<file path="src/rtl/burst_write_ram_pkg.sv">
// Shared definitions for the burst write RAM: FSM state encoding and default sizes.
package burst_write_ram_pkg;

   localparam int unsigned DEF_AW = 4;   // address width, depth 2**DEF_AW
   localparam int unsigned DEF_DW = 8;   // data word width

   typedef enum logic [1:0] {
      ST_IDLE  = 2'd0,
      ST_WRITE = 2'd1,
      ST_DONE  = 2'd2
   } state_t;

endpackage

</file>
<file path="src/rtl/burst_write_ram_ram.sv">
// sp_sync_ram: storage array with one synchronous write port and one
// synchronous read port, each with its own enable. Contents are never reset.
// Ports:
//   clk     - clock, all activity on rising edge
//   we/wa/wd - write enable, write address, write data
//   re/ra    - read enable, read address
//   rd       - registered read data, holds when re=0
module sp_sync_ram
   import burst_write_ram_pkg::*;
#(
   parameter int unsigned AW = DEF_AW,
   parameter int unsigned DW = DEF_DW
) (
   input  logic          clk,
   input  logic          we,
   input  logic [AW-1:0] wa,
   input  logic [DW-1:0] wd,
   input  logic          re,
   input  logic [AW-1:0] ra,
   output logic [DW-1:0] rd
);

   localparam int unsigned DEPTH = 1 << AW;

   logic [DW-1:0] mem [DEPTH];

   // Write and read ports; no reset so the array maps onto a plain RAM macro.
   always_ff @(posedge clk) begin
      if (we) begin
         mem[wa] <= wd;
      end
      if (re) begin
         rd <= mem[ra];
      end
   end

endmodule

</file>
<file path="src/rtl/burst_write_ram.sv">
// burst_write_ram: accepts a burst of len words via a valid/ready write
// stream and stores them at consecutive (wrapping) addresses; reads are
// served only while no burst is in progress.
// Ports:
//   clk, rst          - clock, synchronous active-high reset
//   start, start_ad, len - burst request, first address, word count (0..2**AW)
//   wr_valid, wr_data - producer word stream
//   wr_ready          - word accepted this cycle when wr_valid is high
//   busy              - burst in progress (WRITE or DONE)
//   done              - one-cycle completion pulse
//   ad_rd, data_out   - read address, registered read data (one-cycle latency)
module burst_write_ram
   import burst_write_ram_pkg::*;
#(
   parameter int unsigned AW = DEF_AW,
   parameter int unsigned DW = DEF_DW
) (
   input  logic          clk,
   input  logic          rst,
   input  logic          start,
   input  logic [AW-1:0] start_ad,
   input  logic [AW:0]   len,
   input  logic          wr_valid,
   input  logic [DW-1:0] wr_data,
   output logic          wr_ready,
   output logic          busy,
   output logic          done,
   input  logic [AW-1:0] ad_rd,
   output logic [DW-1:0] data_out
);

   localparam int unsigned CW = AW + 1;

   state_t        state_q;
   state_t        state_nx;
   logic [AW-1:0] ptr_q;
   logic [CW-1:0] cnt_q;
   logic          accept;
   logic          rd_vld_q;
   logic [DW-1:0] ram_rd;

   assign accept = wr_valid & wr_ready;

   // State register
   always_ff @(posedge clk) begin
      if (rst) begin
         state_q <= ST_IDLE;
      end else begin
         state_q <= state_nx;
      end
   end

   // Next-state logic
   always_comb begin
      state_nx = state_q;
      case (state_q)
         ST_IDLE: begin
            if (start) begin
               state_nx = (len == '0) ? ST_DONE : ST_WRITE;
            end
         end
         ST_WRITE: begin
            if (accept && (cnt_q == CW'(1))) begin
               state_nx = ST_DONE;
            end
         end
         ST_DONE:  state_nx = ST_IDLE;
         default:  state_nx = ST_IDLE;
      endcase
   end

   // Outputs decoded from state only
   always_comb begin
      wr_ready = 1'b0;
      busy     = 1'b0;
      done     = 1'b0;
      case (state_q)
         ST_WRITE: begin
            wr_ready = 1'b1;
            busy     = 1'b1;
         end
         ST_DONE: begin
            busy = 1'b1;
            done = 1'b1;
         end
         default: ;
      endcase
   end

   // Burst pointer and remaining-word counter
   always_ff @(posedge clk) begin
      if (rst) begin
         ptr_q <= '0;
         cnt_q <= '0;
      end else if ((state_q == ST_IDLE) && start && (len != '0)) begin
         ptr_q <= start_ad;
         cnt_q <= len;
      end else if (accept) begin
         ptr_q <= ptr_q + AW'(1);
         cnt_q <= cnt_q - CW'(1);
      end
   end

   // The RAM read register has no reset; this flag masks it to zero until
   // the first read after reset lands, and freezes along with it while busy.
   always_ff @(posedge clk) begin
      if (rst) begin
         rd_vld_q <= 1'b0;
      end else if (!busy) begin
         rd_vld_q <= 1'b1;
      end
   end

   assign data_out = ram_rd & {DW{rd_vld_q}};

   sp_sync_ram #(
      .AW (AW),
      .DW (DW)
   ) u_ram (
      .clk (clk),
      .we  (accept & ~rst),
      .wa  (ptr_q),
      .wd  (wr_data),
      .re  (~busy),
      .ra  (ad_rd),
      .rd  (ram_rd)
   );

endmodule

</file>
<file path="config.mk">
export PLATFORM = asap7
export DESIGN_NAME = burst_write_ram
export DESIGN_NICKNAME = d
export VERILOG_FILES = /design/src/rtl/burst_write_ram_pkg.sv /design/src/rtl/burst_write_ram_ram.sv /design/src/rtl/burst_write_ram.sv
export SDC_FILE = /design/constraint.sdc
export NUM_CORES = 1
export LEC_CHECK = 0
export ABC_AREA = 1
export BUFFER_PORTS_ARGS = -buffer_cell BUFx2_ASAP7_75t_R
export CORE_ASPECT_RATIO = 0.7
export CORE_MARGIN = 3
export CORE_UTILIZATION = 35
export CORNER = BC
export DETAILED_ROUTE_END_ITERATION = 7
export REMOVE_ABC_BUFFERS = 1
export SYNTH_ARGS = -nofsm -noshare
export SYNTH_HDL_FRONTEND = slang
export SYNTH_SLANG_ARGS = --single-unit
</file>
<file path="constraint.sdc">
# times in ps, capacitances in fF
create_clock -name clk -period 190 [get_ports clk]
set_input_delay 19 -clock clk [delete_from_list [all_inputs] [get_ports clk]]
set_output_delay 19 -clock clk [all_outputs]
set_load 3 [all_outputs]
</file>
# [After elaboration in Yosys (flattened, before gate mapping)]
# Memories as Yosys holds them, arrays and structs flattened. A register that Yosys moved wholly into a read port is not among the register bits.
# Index checks and enable logic that the tools add are counted.
[word_totals] reg_bits=12 mem_bits_rw=128 input_bits=25 output_inout_bits=11 elab_cells=39 memories=1
[classes] addsub=2 n_eq_ne=5 n_mux=13 bitwise=4 n_reduce_logical=10
[mem_list] name="u_ram.mem" words=16 width=8 rd=1 rd_ports_with_merged_regs=1 write_ports=1 line="burst_write_ram_ram.sv:25" text="logic [DW-1:0] mem [DEPTH];"
[op_table] op="2-to-1 mux 5 bit" n=2
[op_table] op="bitwise AND 8 bit" n=1
[op_table] op="2-to-1 mux 4 bit" n=2
[op_table] op="2-to-1 mux 2 bit" n=3
[op_table] op="equality test 5 x 1 -> 1 bit (second input constant)" n=1
[op_table] op="logical NOT 5 bit" n=1
[op_table] op="2-to-1 mux 1 bit" n=5
[op_table] op="nonzero test 5 bit" n=1
[op_table] op="subtractor 5 x 1 -> 5 bit (second input constant)" n=1
[op_table] op="adder 4 x 1 -> 4 bit (second input constant)" n=1
[op_table] op="!= test 2 bit (second input constant)" n=2
[op_table] op="one-hot mux 2 bit (2 select lines)" n=1
[op_table] op="logical AND 1 bit" n=3
[op_table] op="bitwise AND 1 bit" n=2
[op_table] op="equality test 2 x 1 -> 1 bit (second input constant)" n=1
[op_table] op="equality test 2 bit (second input constant)" n=1
[op_table] op="logical NOT 2 bit" n=1
[op_table] op="AND reduction 2 bit" n=1
[op_table] op="nonzero test 2 bit" n=1
[op_table] op="OR reduction 2 bit" n=1
[op_table] op="logical NOT 1 bit" n=1
[op_table] op="NOT 1 bit" n=1

# [Longest topological paths before layout]
# Gate-level depths: netlist of run 1.
[depth] ltp_word=6 ltp_mapped=9 depth_no_buf=8

# [Cells and area by module]
# A second synthesis of run 1 with hierarchy kept.
[hier_totals] hier_cells=942 hier_area_um2=115.984
[modules_own_cells] module="sp_sync_ram" n_inst=1 cells_per_inst=826 area_per_inst_um2=102.250 seq_area_each_um2=39.658
[modules_own_cells] module="burst_write_ram" n_inst=1 cells_per_inst=116 area_per_inst_um2=13.734 seq_area_each_um2=3.499

# [Worst setup path before layout of run 1]
# OpenSTA, ideal clock, no wires.
[synth_timing] path_type="register to register" start="register state_q[1]" end="memory u_ram.mem[4][5] (netlist bit)" setup_ps=13.8 t_arrival_ps=177.8 required_time_ps=176.2 setup_slack_ps=-1.5 stages_incl_launch_ff=10 n_path_buf=1 synth_period_minus_slack_ps=191.5 cell_sequence="DFFHQNx1 INVx3 NOR2x2 NAND2x2 NOR2x2 AND2x4 NAND2x2 BUFx12f NAND2x1 OAI21x1"
[synth_between] elab_chain_cells=6
[synth_lines] element="start: declaration" line="burst_write_ram.sv:34" text="state_t state_q;"
[synth_lines] element="start signal: assignment" line="burst_write_ram.sv:49" text="state_q <= state_nx;"
[synth_lines] element="equality test 2 x 1 -> 1 bit" line="burst_write_ram.sv:77" text="case (state_q)"
[synth_lines] element="2-to-1 mux 1 bit" line="burst_write_ram.sv:77"
[synth_lines] element="via wr_ready" line="burst_write_ram.sv:25" text="output logic wr_ready,"
[synth_lines] element="bitwise AND 1 bit" line="burst_write_ram.sv:42" text="assign accept = wr_valid & wr_ready;"
[synth_lines] element="bitwise AND 1 bit" line="burst_write_ram.sv:121" text=".we (accept & ~rst),"
[synth_lines] element="2-to-1 mux 1 bit" line="burst_write_ram_ram.sv:29" text="if (we) begin"
[synth_lines] element="2-to-1 mux 1 bit (not written as such)" line="burst_write_ram_ram.sv:30" text="mem[wa] <= wd;"
[synth_lines] element="end: declaration" line="burst_write_ram_ram.sv:25"
# The timed path passes the listed nets, and every way through them passes these cells.

# [Worst setup path after layout of run 1]
[layout_timing] start="register state_q[0]" end="output port busy"
[layout_between] elab_chain_cells=3 elab_cells_between_ends=4 classes_between="eq/ne: 2; mux: 1; reduce/logical: 1"
[layout_lines] element="equality test 2 bit / equality test 2 x 1 -> 1 bit (equally long branches)" line="burst_write_ram.sv:77"
[layout_lines] element="OR reduction 2 bit (no line) (*)"
[layout_lines] element="2-to-1 mux 1 bit (*)" line="burst_write_ram.sv:77"
[layout_lines] element="end: declaration" line="burst_write_ram.sv:26" text="output logic busy,"
# Mark *: on every way between the ends. The rest lies on a longest branch, timed or not.

==> results.yml, run 1 <==
critical_path:
  r2r_cells: 8
  ff2ff_setup_slack_ps: 3
  crit_type: "reg -> out"
  crit_required_ps: 171
  timing.rr.start: "state_q[1]"
  crit_arrival_ps: 169
  path_max_fanout: 2
  cp-start-kind: "flip-flop"
  end_kind: "primary output"
  crit_path_start: "state_q[0]"
  rr_endpoint: "u_ram.mem[4][0]"
  critPathCapture: "busy"
route:
  m2_length_mm: 1.27
  dr_wl_m4_um: 247
  drt_wl_total_mm: 2.72
  vias: 8272
  ant_nets: 0
  drt-initial-drc-count: 98
  drt_drc_violations_left: 0
  first_pass_iters: 3
  dr_wl_m3_mm: 1.12
  via_per_inst: 6.95
  avgRoutedWirePerCell_um: 2.28
timing:
  finalSetupViolCount: 0
  tightest_slew_ps: 106
  hold_slack_ps: 2.02
  clock.fmax_ghz: 5.31
  fin_skew_ps: 13.3
  rsz0062_at_grt: "true"
  hold_viol: 0
  final.setup.worst_slack_ps: 1.68
  setup_tns_ps: 0
  timing.slew.headroom: 0.669
  period_minus_slack_ps: 188
  period_share: 0.991
  slew_viol_final: 0
grt:
  grt_pass1_wl_mm: 4.10
  use_m2: 0.144
  overflow: 0
  grt_use_m4: 0.0213
  grt_pass1_vias: 7219
  grt_util_m3: 0.0899
  grt_max_degree: 42
  grt_busiest_layer: "M2"
  grt.total_usage: 0.0549
power_and_ir_drop:
  power_leakage_nw: 91.4
  clkPwrFrac: 0.433
  ir_worst_vdd_mv: 20.4
  p_seq_frac: 0.375
  p_switching_mw: 1.07
  combPwrFrac: 0.192
  sw_frac_of_total: 0.270
  total_power_mw: 3.98
  internal-power_mw: 2.91
  power.density_nw_per_um2: 28400
die:
  io_pins: 36
  dieArea_um2: 605
  rows: 56
  fp.dieH_um: 21.5
  die_x_um: 28.1
  core_area_um2: 334
  start_util: 0.360
clock_network:
  cts_tree: "done"
  clk_path_buf_depth: 2
  path_clk_slew_ps: 10
  htreeDepth: 4
  cts-root-buf: "BUFx8"
  clock_sinks: 148
  clock_latency_ps: 67
  cts_buffers: 17
synthesis:
  synth-seq-area-share: 0.359
  synth_area_um2: 120
  synth_ff_type: "DFFHQNx1"
  yosysWarnings: 1
  syn_inst: 945
  synthArstFlopShare: 0
  synth_area_per_cell_um2: 0.127
  synth-seq-cells: 148
  ys_types: 31
final_layout:
  multiInputGateArea_um2: 64.3
  layout_commonest_cell: "OAI21x1"
  nets: 1091
  layout-drive-gt1-share: 0.270
  n_antenna_cell: 0
  area_growth_pct: 16.5
  mostFrequentLayoutCells: "OAI21x1, DFFHQNx1, INVx1, BUFx2, NOR2x1"
  regArea_um2: 43.2
  nFillCells: 1595
placed_design:
  place_ws_ps: 3.47
  gp_congestion: 0.554
  dp_hpwl_mm: 1.93
  portBuffers: 35
job:
  drv_cap: 0
outcome:
  status: "complete, no violations"
hold_path:
  hold_start: "wr_data[6]"
  min_path_type: "in -> reg"
## repair_timing
action	in CTS	in global routing
endpoints found under the setup margin	9	22
setup buffers	4	11
hold buffers	53	1
resized for setup	10	6
endpoints found under the hold margin	45	1
pin swaps	2	7
## per-stage QoR
stage	util	instance area (µm²)	instances
floorplan	-	114	887
global placement	0.378	126	1091
detailed placement	0.378	126	1091
CTS	0.416	139	1180
global route	0.419	140	1191
finish	0.419	140	1191
## cell families after synthesis
group / after synthesis / synth area share
buffers and inverters: 204 / 0.106
AOI/OAI and AO/OA: 359 / 0.351
DFF: 148 / 0.359
xor gates and xnor gates: 5 / 0.00668
and+or+nand+nor: 229 / 0.177
## power groups by stage
stage	Combinational [mW]	Clock, mW	Sequential (mW)
after floorplan	0.567	0	1.52
after global placement	0.723	0	1.53
after detailed placement	0.726	0	1.53
after CTS	0.765	1.73	1.49
after global routing	0.806	1.78	1.50
final	0.766	1.72	1.49
## worst max-delay path: stages (launching register included)
cell	delay, ps
DFFHQNx1	43
BUFx3	19
INVx3	7
NOR2x2	10
NOR2x2	11
INVx4	6
BUFx6f	12
## worst min path at each step
| stage | end | slack (ps) | depth (start not counted) |
|---|---|---|---|
| 5_1_grt | u_ram.mem[14][6] | 1 | 4 |
| 3_3_place_gp | ptr_q[1] | 35 | 3 |
| 2_1_floorplan | cnt_q[1] | 14 | 1 |
| 4_1_cts | cnt_q[0] | 0.08 | 5 |
| 3_5_place_dp | ptr_q[1] | 35 | 3 |
| 6_report | u_ram.mem[14][6] | 2 | 4 |
## synthesized netlist by cell type, drive strengths merged, types with 4 or more instances
library cell / instances / share of area
AND2: 40 / 0.030
AND3: 6 / 0.0044
AO21: 24 / 0.017
AOI21: 32 / 0.031
AOI211: 13 / 0.019
AOI22: 5 / 0.0061
BUF: 58 / 0.051
DFFHQN: 148 / 0.36
INV: 146 / 0.055
NAND2: 85 / 0.068
NOR2: 86 / 0.064
OA21: 11 / 0.0093
OAI21: 271 / 0.26
OR2: 8 / 0.0058
XOR2: 4 / 0.0053
## flip-flops by register name (all words and copies together) (netlist names)
name and count:
cnt_q 5, u_ram.rd 8, ptr_q 4, rd_vld_q 1, state_q 2, u_ram.mem 128
## per-layer routing
| metal | vias to the layer above | share of wire |
|---|---|---|
| M5 | 0 | 0.027 |
| M7 | - | 0 |
| M6 | 0 | 0 |
| M2 | 4583 | 0.47 |
| M4 | 47 | 0.091 |
| M1 | 3278 | - |
| M3 | 364 | 0.41 |
## area by class of cell
class,instances,share of cell area
Clock buffer,29,0.0557
Clock inverter,3,0.00156
Inverter,146,0.0481
Multi-Input combinational cell,593,0.460
Sequential cell,148,0.309
Tap cell,112,0.0233
Timing Repair Buffer,160,0.103
Power figures use the tool's default switching activity.
==> run 2, diff against run 1 <==
- ABC_AREA: 1 -> not set
- CORE_ASPECT_RATIO: 0.7 -> not set
==> results.yml, run 2 <==
synthesis:
  ys_top_cells_by_count: "AO21x1, DFFHQNx1, NOR2x1, AND2x2, OA21x2"
  synthArstFlopShare: 0
  synth_top_area_frac: 0.425
  synth_ff_type: "DFFHQNx1"
  ys_types: 34
  syn_inst: 770
  yosysWarnings: 1
  yosys.area.top_type: "DFFHQNx1"
  synth.area.top_cells: "DFFHQNx1, AO21x1, NOR2x1"
  synth-seq-area-share: 0.425
  synth_area_per_cell_um2: 0.132
  synth_area_um2: 101
  synth-seq-cells: 148
final_layout:
  area_growth_pct: 16.6
  n_antenna_cell: 0
  reg_top3: "u_ram.mem: 128 flops, u_ram.rd: 8 flops, cnt_q: 5 flops"
  layout_commonest_cell: "AO21x1"
  layout-drive-gt1-share: 0.376
  nets: 877
  top_register: "u_ram.mem"
  final_area_um2: 118
  largest_register_ff_count: 128
  mostFrequentLayoutCells: "AO21x1, DFFHQNx1, NOR2x1, AND2x2, BUFx2"
  nFillCells: 1378
route:
  drt-initial-drc-count: 156
  drt_wl_total_mm: 2.07
  ant_nets: 0
  avgRoutedWirePerCell_um: 2.10
  first_pass_iters: 4
  vias: 6822
  via_per_inst: 6.90
  drt_drc_violations_left: 0
timing:
  final.setup.worst_slack_ps: -8.26
  period_minus_slack_ps: 198
  rsz0062_at_grt: "true"
  timing.slew.headroom: 0.832
  clock.fmax_ghz: 5.04
  fin_skew_ps: 3.96
  period_share: 1.04
  finalSetupViolCount: 12
  slew_viol_final: 0
  tightest_slew_ps: 53.9
  hold_viol: 0
grt:
  overflow: 0
  grt_max_degree: 28
  grt_pass1_wl_mm: 3.21
  grt_pass1_vias: 6144
  grt.total_usage: 0.0465
critical_path:
  end_kind: "primary output"
  crit_arrival_ps: 179
  crit_type: "reg -> out"
  path_max_fanout: 4
  cp-start-kind: "flip-flop"
  crit_required_ps: 171
die:
  rows: 62
  io_pins: 36
  core_area_um2: 284
  fp.dieH_um: 23.0
  die_x_um: 23.0
  dieArea_um2: 530
  start_util: 0.358
clock_network:
  clock_sinks: 148
  cts_tree: "done"
  cts_buffers: 17
  path_clk_slew_ps: 13
  clk_path_buf_depth: 2
  clock_latency_ps: 63
  htreeDepth: 4
  cts-root-buf: "BUFx4"
power_and_ir_drop:
  power.density_nw_per_um2: 30700
  ir_worst_vdd_mv: 8.79
  power_leakage_nw: 78.0
placed_design:
  place_area_um2: 106
  gp_congestion: 0.514
  place_ws_ps: 2.50
  portBuffers: 35
  dp_hpwl_mm: 1.39
outcome:
  failed_checks: "setup timing"
  status: "complete, but fails checks"
hold_path:
  min_path_type: "in -> reg"
job:
  drv_cap: 0
[run 2: worst paths after layout]
kind                    startpoint               end  slack (ps)  cells past startpoint
hold / removal          wr_data[5]  u_ram.mem[13][5]         0.4                      3
setup / recovery        state_q[0]              busy          -8                      6
setup reg to reg        state_q[1]   u_ram.mem[6][1]          -3                      8
hold reg to reg   u_ram.mem[11][0]  u_ram.mem[11][0]          45                      2
[run 2: cell families after synthesis]
family / synth area share
simple gates: 0.237
compound gates: 0.266
flops: 0.425
buf+inv: 0.0713
[run 2: worst max-delay path: stages (launching register included)]
cell and delay, ps:
DFFHQNx1 38, INVx1 11, BUFx3 15, AND2x4 15, NOR2x2 9, INVx3 10, BUFx6f 15
[run 2: metal layers]
| metal | wire, µm | track usage |
|---|---|---|
| M6 | 0 | 0 |
| M7 | 0 | 0 |
| M3 | 920 | 0.0826 |
| M5 | 25 | 0.00874 |
| M4 | 176 | 0.0178 |
| M2 | 952 | 0.118 |
[run 2: what timing repair did]
action,4_1_cts,5_1_grt
gates resized for setup,11,31
gates cloned,0,4
endpoints found under the hold margin,140,5
setup buffers,4,9
pin swaps,3,4
endpoints found under the setup margin,9,74
hold buffers,37,2
[run 2: power breakdown]
group / internal [mW] / switching [mW] / total, mW
sequential: 1.49 / 0.140 / 1.63
clock: 0.769 / 0.522 / 1.29
combinational: 0.420 / 0.295 / 0.715
total: 2.68 / 0.957 / 3.64
[run 2: cell type report]
class,instances,area (µm²),area share
clock buffer,22,4.91,0.0415
clock inverter,10,1.17,0.00986
inverter,26,1.27,0.0107
multi-input combinational,532,52.6,0.444
sequential,148,43.2,0.365
tap,124,3.62,0.0306
timing repair buffer,127,11.6,0.0979
[run 2: metrics by stage]
step | instances | hold slack (ps) | util | power [mW] | TNS [ps]
floorplan | 706 | 13.7 | - | 2.18 | -2297
global placement | 902 | 36.9 | 0.373 | 2.32 | 0
detailed placement | 902 | 36.6 | 0.373 | 2.32 | 0
CTS | 974 | 0.397 | 0.406 | 3.62 | -15.5
global route | 989 | 0.378 | 0.417 | 3.74 | -178
finish | 989 | 0.400 | 0.417 | 3.64 | -25.7
==> run 3, diff against run 2 <==
- clock period: 190 -> 205 ps (I/O delays scaled with it)
==> results.yml, run 3 (synthesized netlist as in run 2, its figures left out) <==
job:
  drv_cap: 0
placed_design:
  place_ws_ps: 13.1
  dp_hpwl_mm: 1.38
  place_area_um2: 105
  gp_congestion: 0.519
  portBuffers: 35
critical_path:
  crit_required_ps: 264
  crit_type: "reg -> reg"
  cpMostUsedCell: "BUFx3"
  crit_slowest_cell: "DFFHQNx1"
  crit_arrival_ps: 257
  path_max_fanout: 16
  ff2ff_setup_slack_ps: 6
  crit_path_start: "state_q[1]"
  cp-start-kind: "flip-flop"
  timing.rr.start: "state_q[1]"
  max_stage_delay_ps: 47
  end_kind: "flip-flop"
  path_cells: "BUFx3 -> NAND2x1 -> OR5x2 -> BUFx3 -> NOR3x1 -> BUFx6f -> NOR2x1 -> AO21x1"
route:
  dr_wl_m4_um: 150
  drt_drc_violations_left: 0
  vias: 6572
  drt-initial-drc-count: 172
  avgRoutedWirePerCell_um: 2.11
  first_pass_iters: 4
  m2_length_um: 942
  top_layer_used: "M5"
  drt_wl_total_mm: 2.04
  dr_wl_m3_um: 910
  ant_nets: 0
  via_per_inst: 6.80
die:
  dieArea_um2: 530
  start_util: 0.358
  die_x_um: 23.0
  io_pins: 36
  fp.dieH_um: 23.0
  core_area_um2: 284
  rows: 62
clock_network:
  clock_sinks: 148
  htreeDepth: 4
  clock_latency_ps: 63
  cts_tree: "done"
  path_clk_slew_ps: 13
  clk_path_buf_depth: 2
  cts-root-buf: "BUFx4"
  cts_buffers: 17
grt:
  grt_max_degree: 38
  grt.total_usage: 0.0464
  overflow: 0
  grt_pass1_wl_mm: 3.16
  grt_pass1_vias: 5989
final_layout:
  mostFrequentLayoutCells: "AO21x1, DFFHQNx1, NOR2x1, AND2x2, BUFx2"
  largest_register_ff_count: 128
  nets: 854
  top_register: "u_ram.mem"
  final_area_um2: 116
  layout_commonest_cell: "AO21x1"
  area_growth_pct: 13.9
  reg_top3: "u_ram.mem: 128 flops, u_ram.rd: 8 flops, cnt_q: 5 flops"
  layout-drive-gt1-share: 0.331
  fin_util: 0.407
  n_antenna_cell: 0
power_and_ir_drop:
  ir_worst_vdd_mv: 7.13
  internal-power_mw: 2.61
  clkPwrFrac: 0.387
  p_switching_uw: 876
  sw_frac_of_total: 0.252
  power.density_nw_per_um2: 30100
  p_seq_frac: 0.433
  power_leakage_nw: 74.3
  combPwrFrac: 0.180
timing:
  clock.fmax_ghz: 5.03
  period_share: 0.970
  slew_viol_final: 0
  tightest_slew_ps: 65.3
  final.setup.worst_slack_ps: 6.06
  timing.slew.headroom: 0.796
  fin_skew_ps: 4.12
  hold_slack_ps: 2.04
  period_minus_slack_ps: 199
  finalSetupViolCount: 0
  hold_viol: 0
hold_path:
  hold_start: "wr_data[4]"
  min_path_type: "in -> reg"
outcome:
  status: "complete, no violations"
[run 3: changes by cell type in the layout (fill, tap and decap cells not counted), sizes merged]
| cell | delta |
|---|---|
| BUF | -19 |
| INV | -6 |
| CKINVDC | +2 |
[run 3: layer usage]
| metal | vias to the layer above | track usage |
|---|---|---|
| M1 | 2745 | - |
| M2 | 3587 | 0.113 |
| M3 | 219 | 0.0850 |
| M4 | 21 | 0.0174 |
| M5 | 0 | 0.0109 |
| M6 | 0 | 0 |
| M7 | - | 0 |
[run 3: worst paths after layout]
| path | depth (start not counted) | end |
|---|---|---|
| min reg2reg | 2 | u_ram.mem[11][3] |
| min | 3 | u_ram.mem[13][4] |
| max | 8 | u_ram.mem[6][1] |
| max reg2reg | 8 | u_ram.mem[6][1] |
[run 3: metrics by stage]
step           setup TNS, ps  std cells  power [mW]
2_1_floorplan           -615        706        2.02
3_3_place_gp               0        894        2.14
3_5_place_dp               0        894        2.14
4_1_cts                    0        966        3.49
5_1_grt               -0.509        966        3.57
6_report                   0        966        3.48
[run 3: what timing repair did]
item | 4_1_cts | 5_1_grt
endpoints found under the hold margin | 139 | 0
setup endpoints to repair | 1 | 4
gates resized for setup | 3 | 6
setup buffers | 4 | 0
hold buffers | 36 | 0
pin swaps | 0 | 2
[run 3: worst max-delay path, delay by kind of cell, from the launching register on]
| kind | cells | cell delay (ps) |
|---|---|---|
| AOI/OAI and AO/OA | 1 | 16 |
| buffers and inverters | 3 | 57 |
| DFF | 1 | 47 |
| and+or+nand+nor | 4 | 68 |
[run 3: area by class of cell]
cell class                 instances  area (µm²)
fill                            1384         168
multi-input combinational        532        51.3
sequential                       148        43.2
timing repair buffer             104        8.86
clock buffer                      26        6.01
tap                              124        3.62
clock inverter                     6        1.33
inverter                          26        1.27
[run 3: power by group through the flow]
| stage | sequential [mW] | clock, mW | combinational [mW] |
|---|---|---|---|
| finish | 1.51 | 1.35 | 0.626 |
| global route | 1.52 | 1.39 | 0.658 |
| CTS | 1.51 | 1.36 | 0.625 |
| detailed placement | 1.54 | 0 | 0.598 |
| global placement | 1.54 | 0 | 0.596 |
| floorplan | 1.54 | 0 | 0.488 |
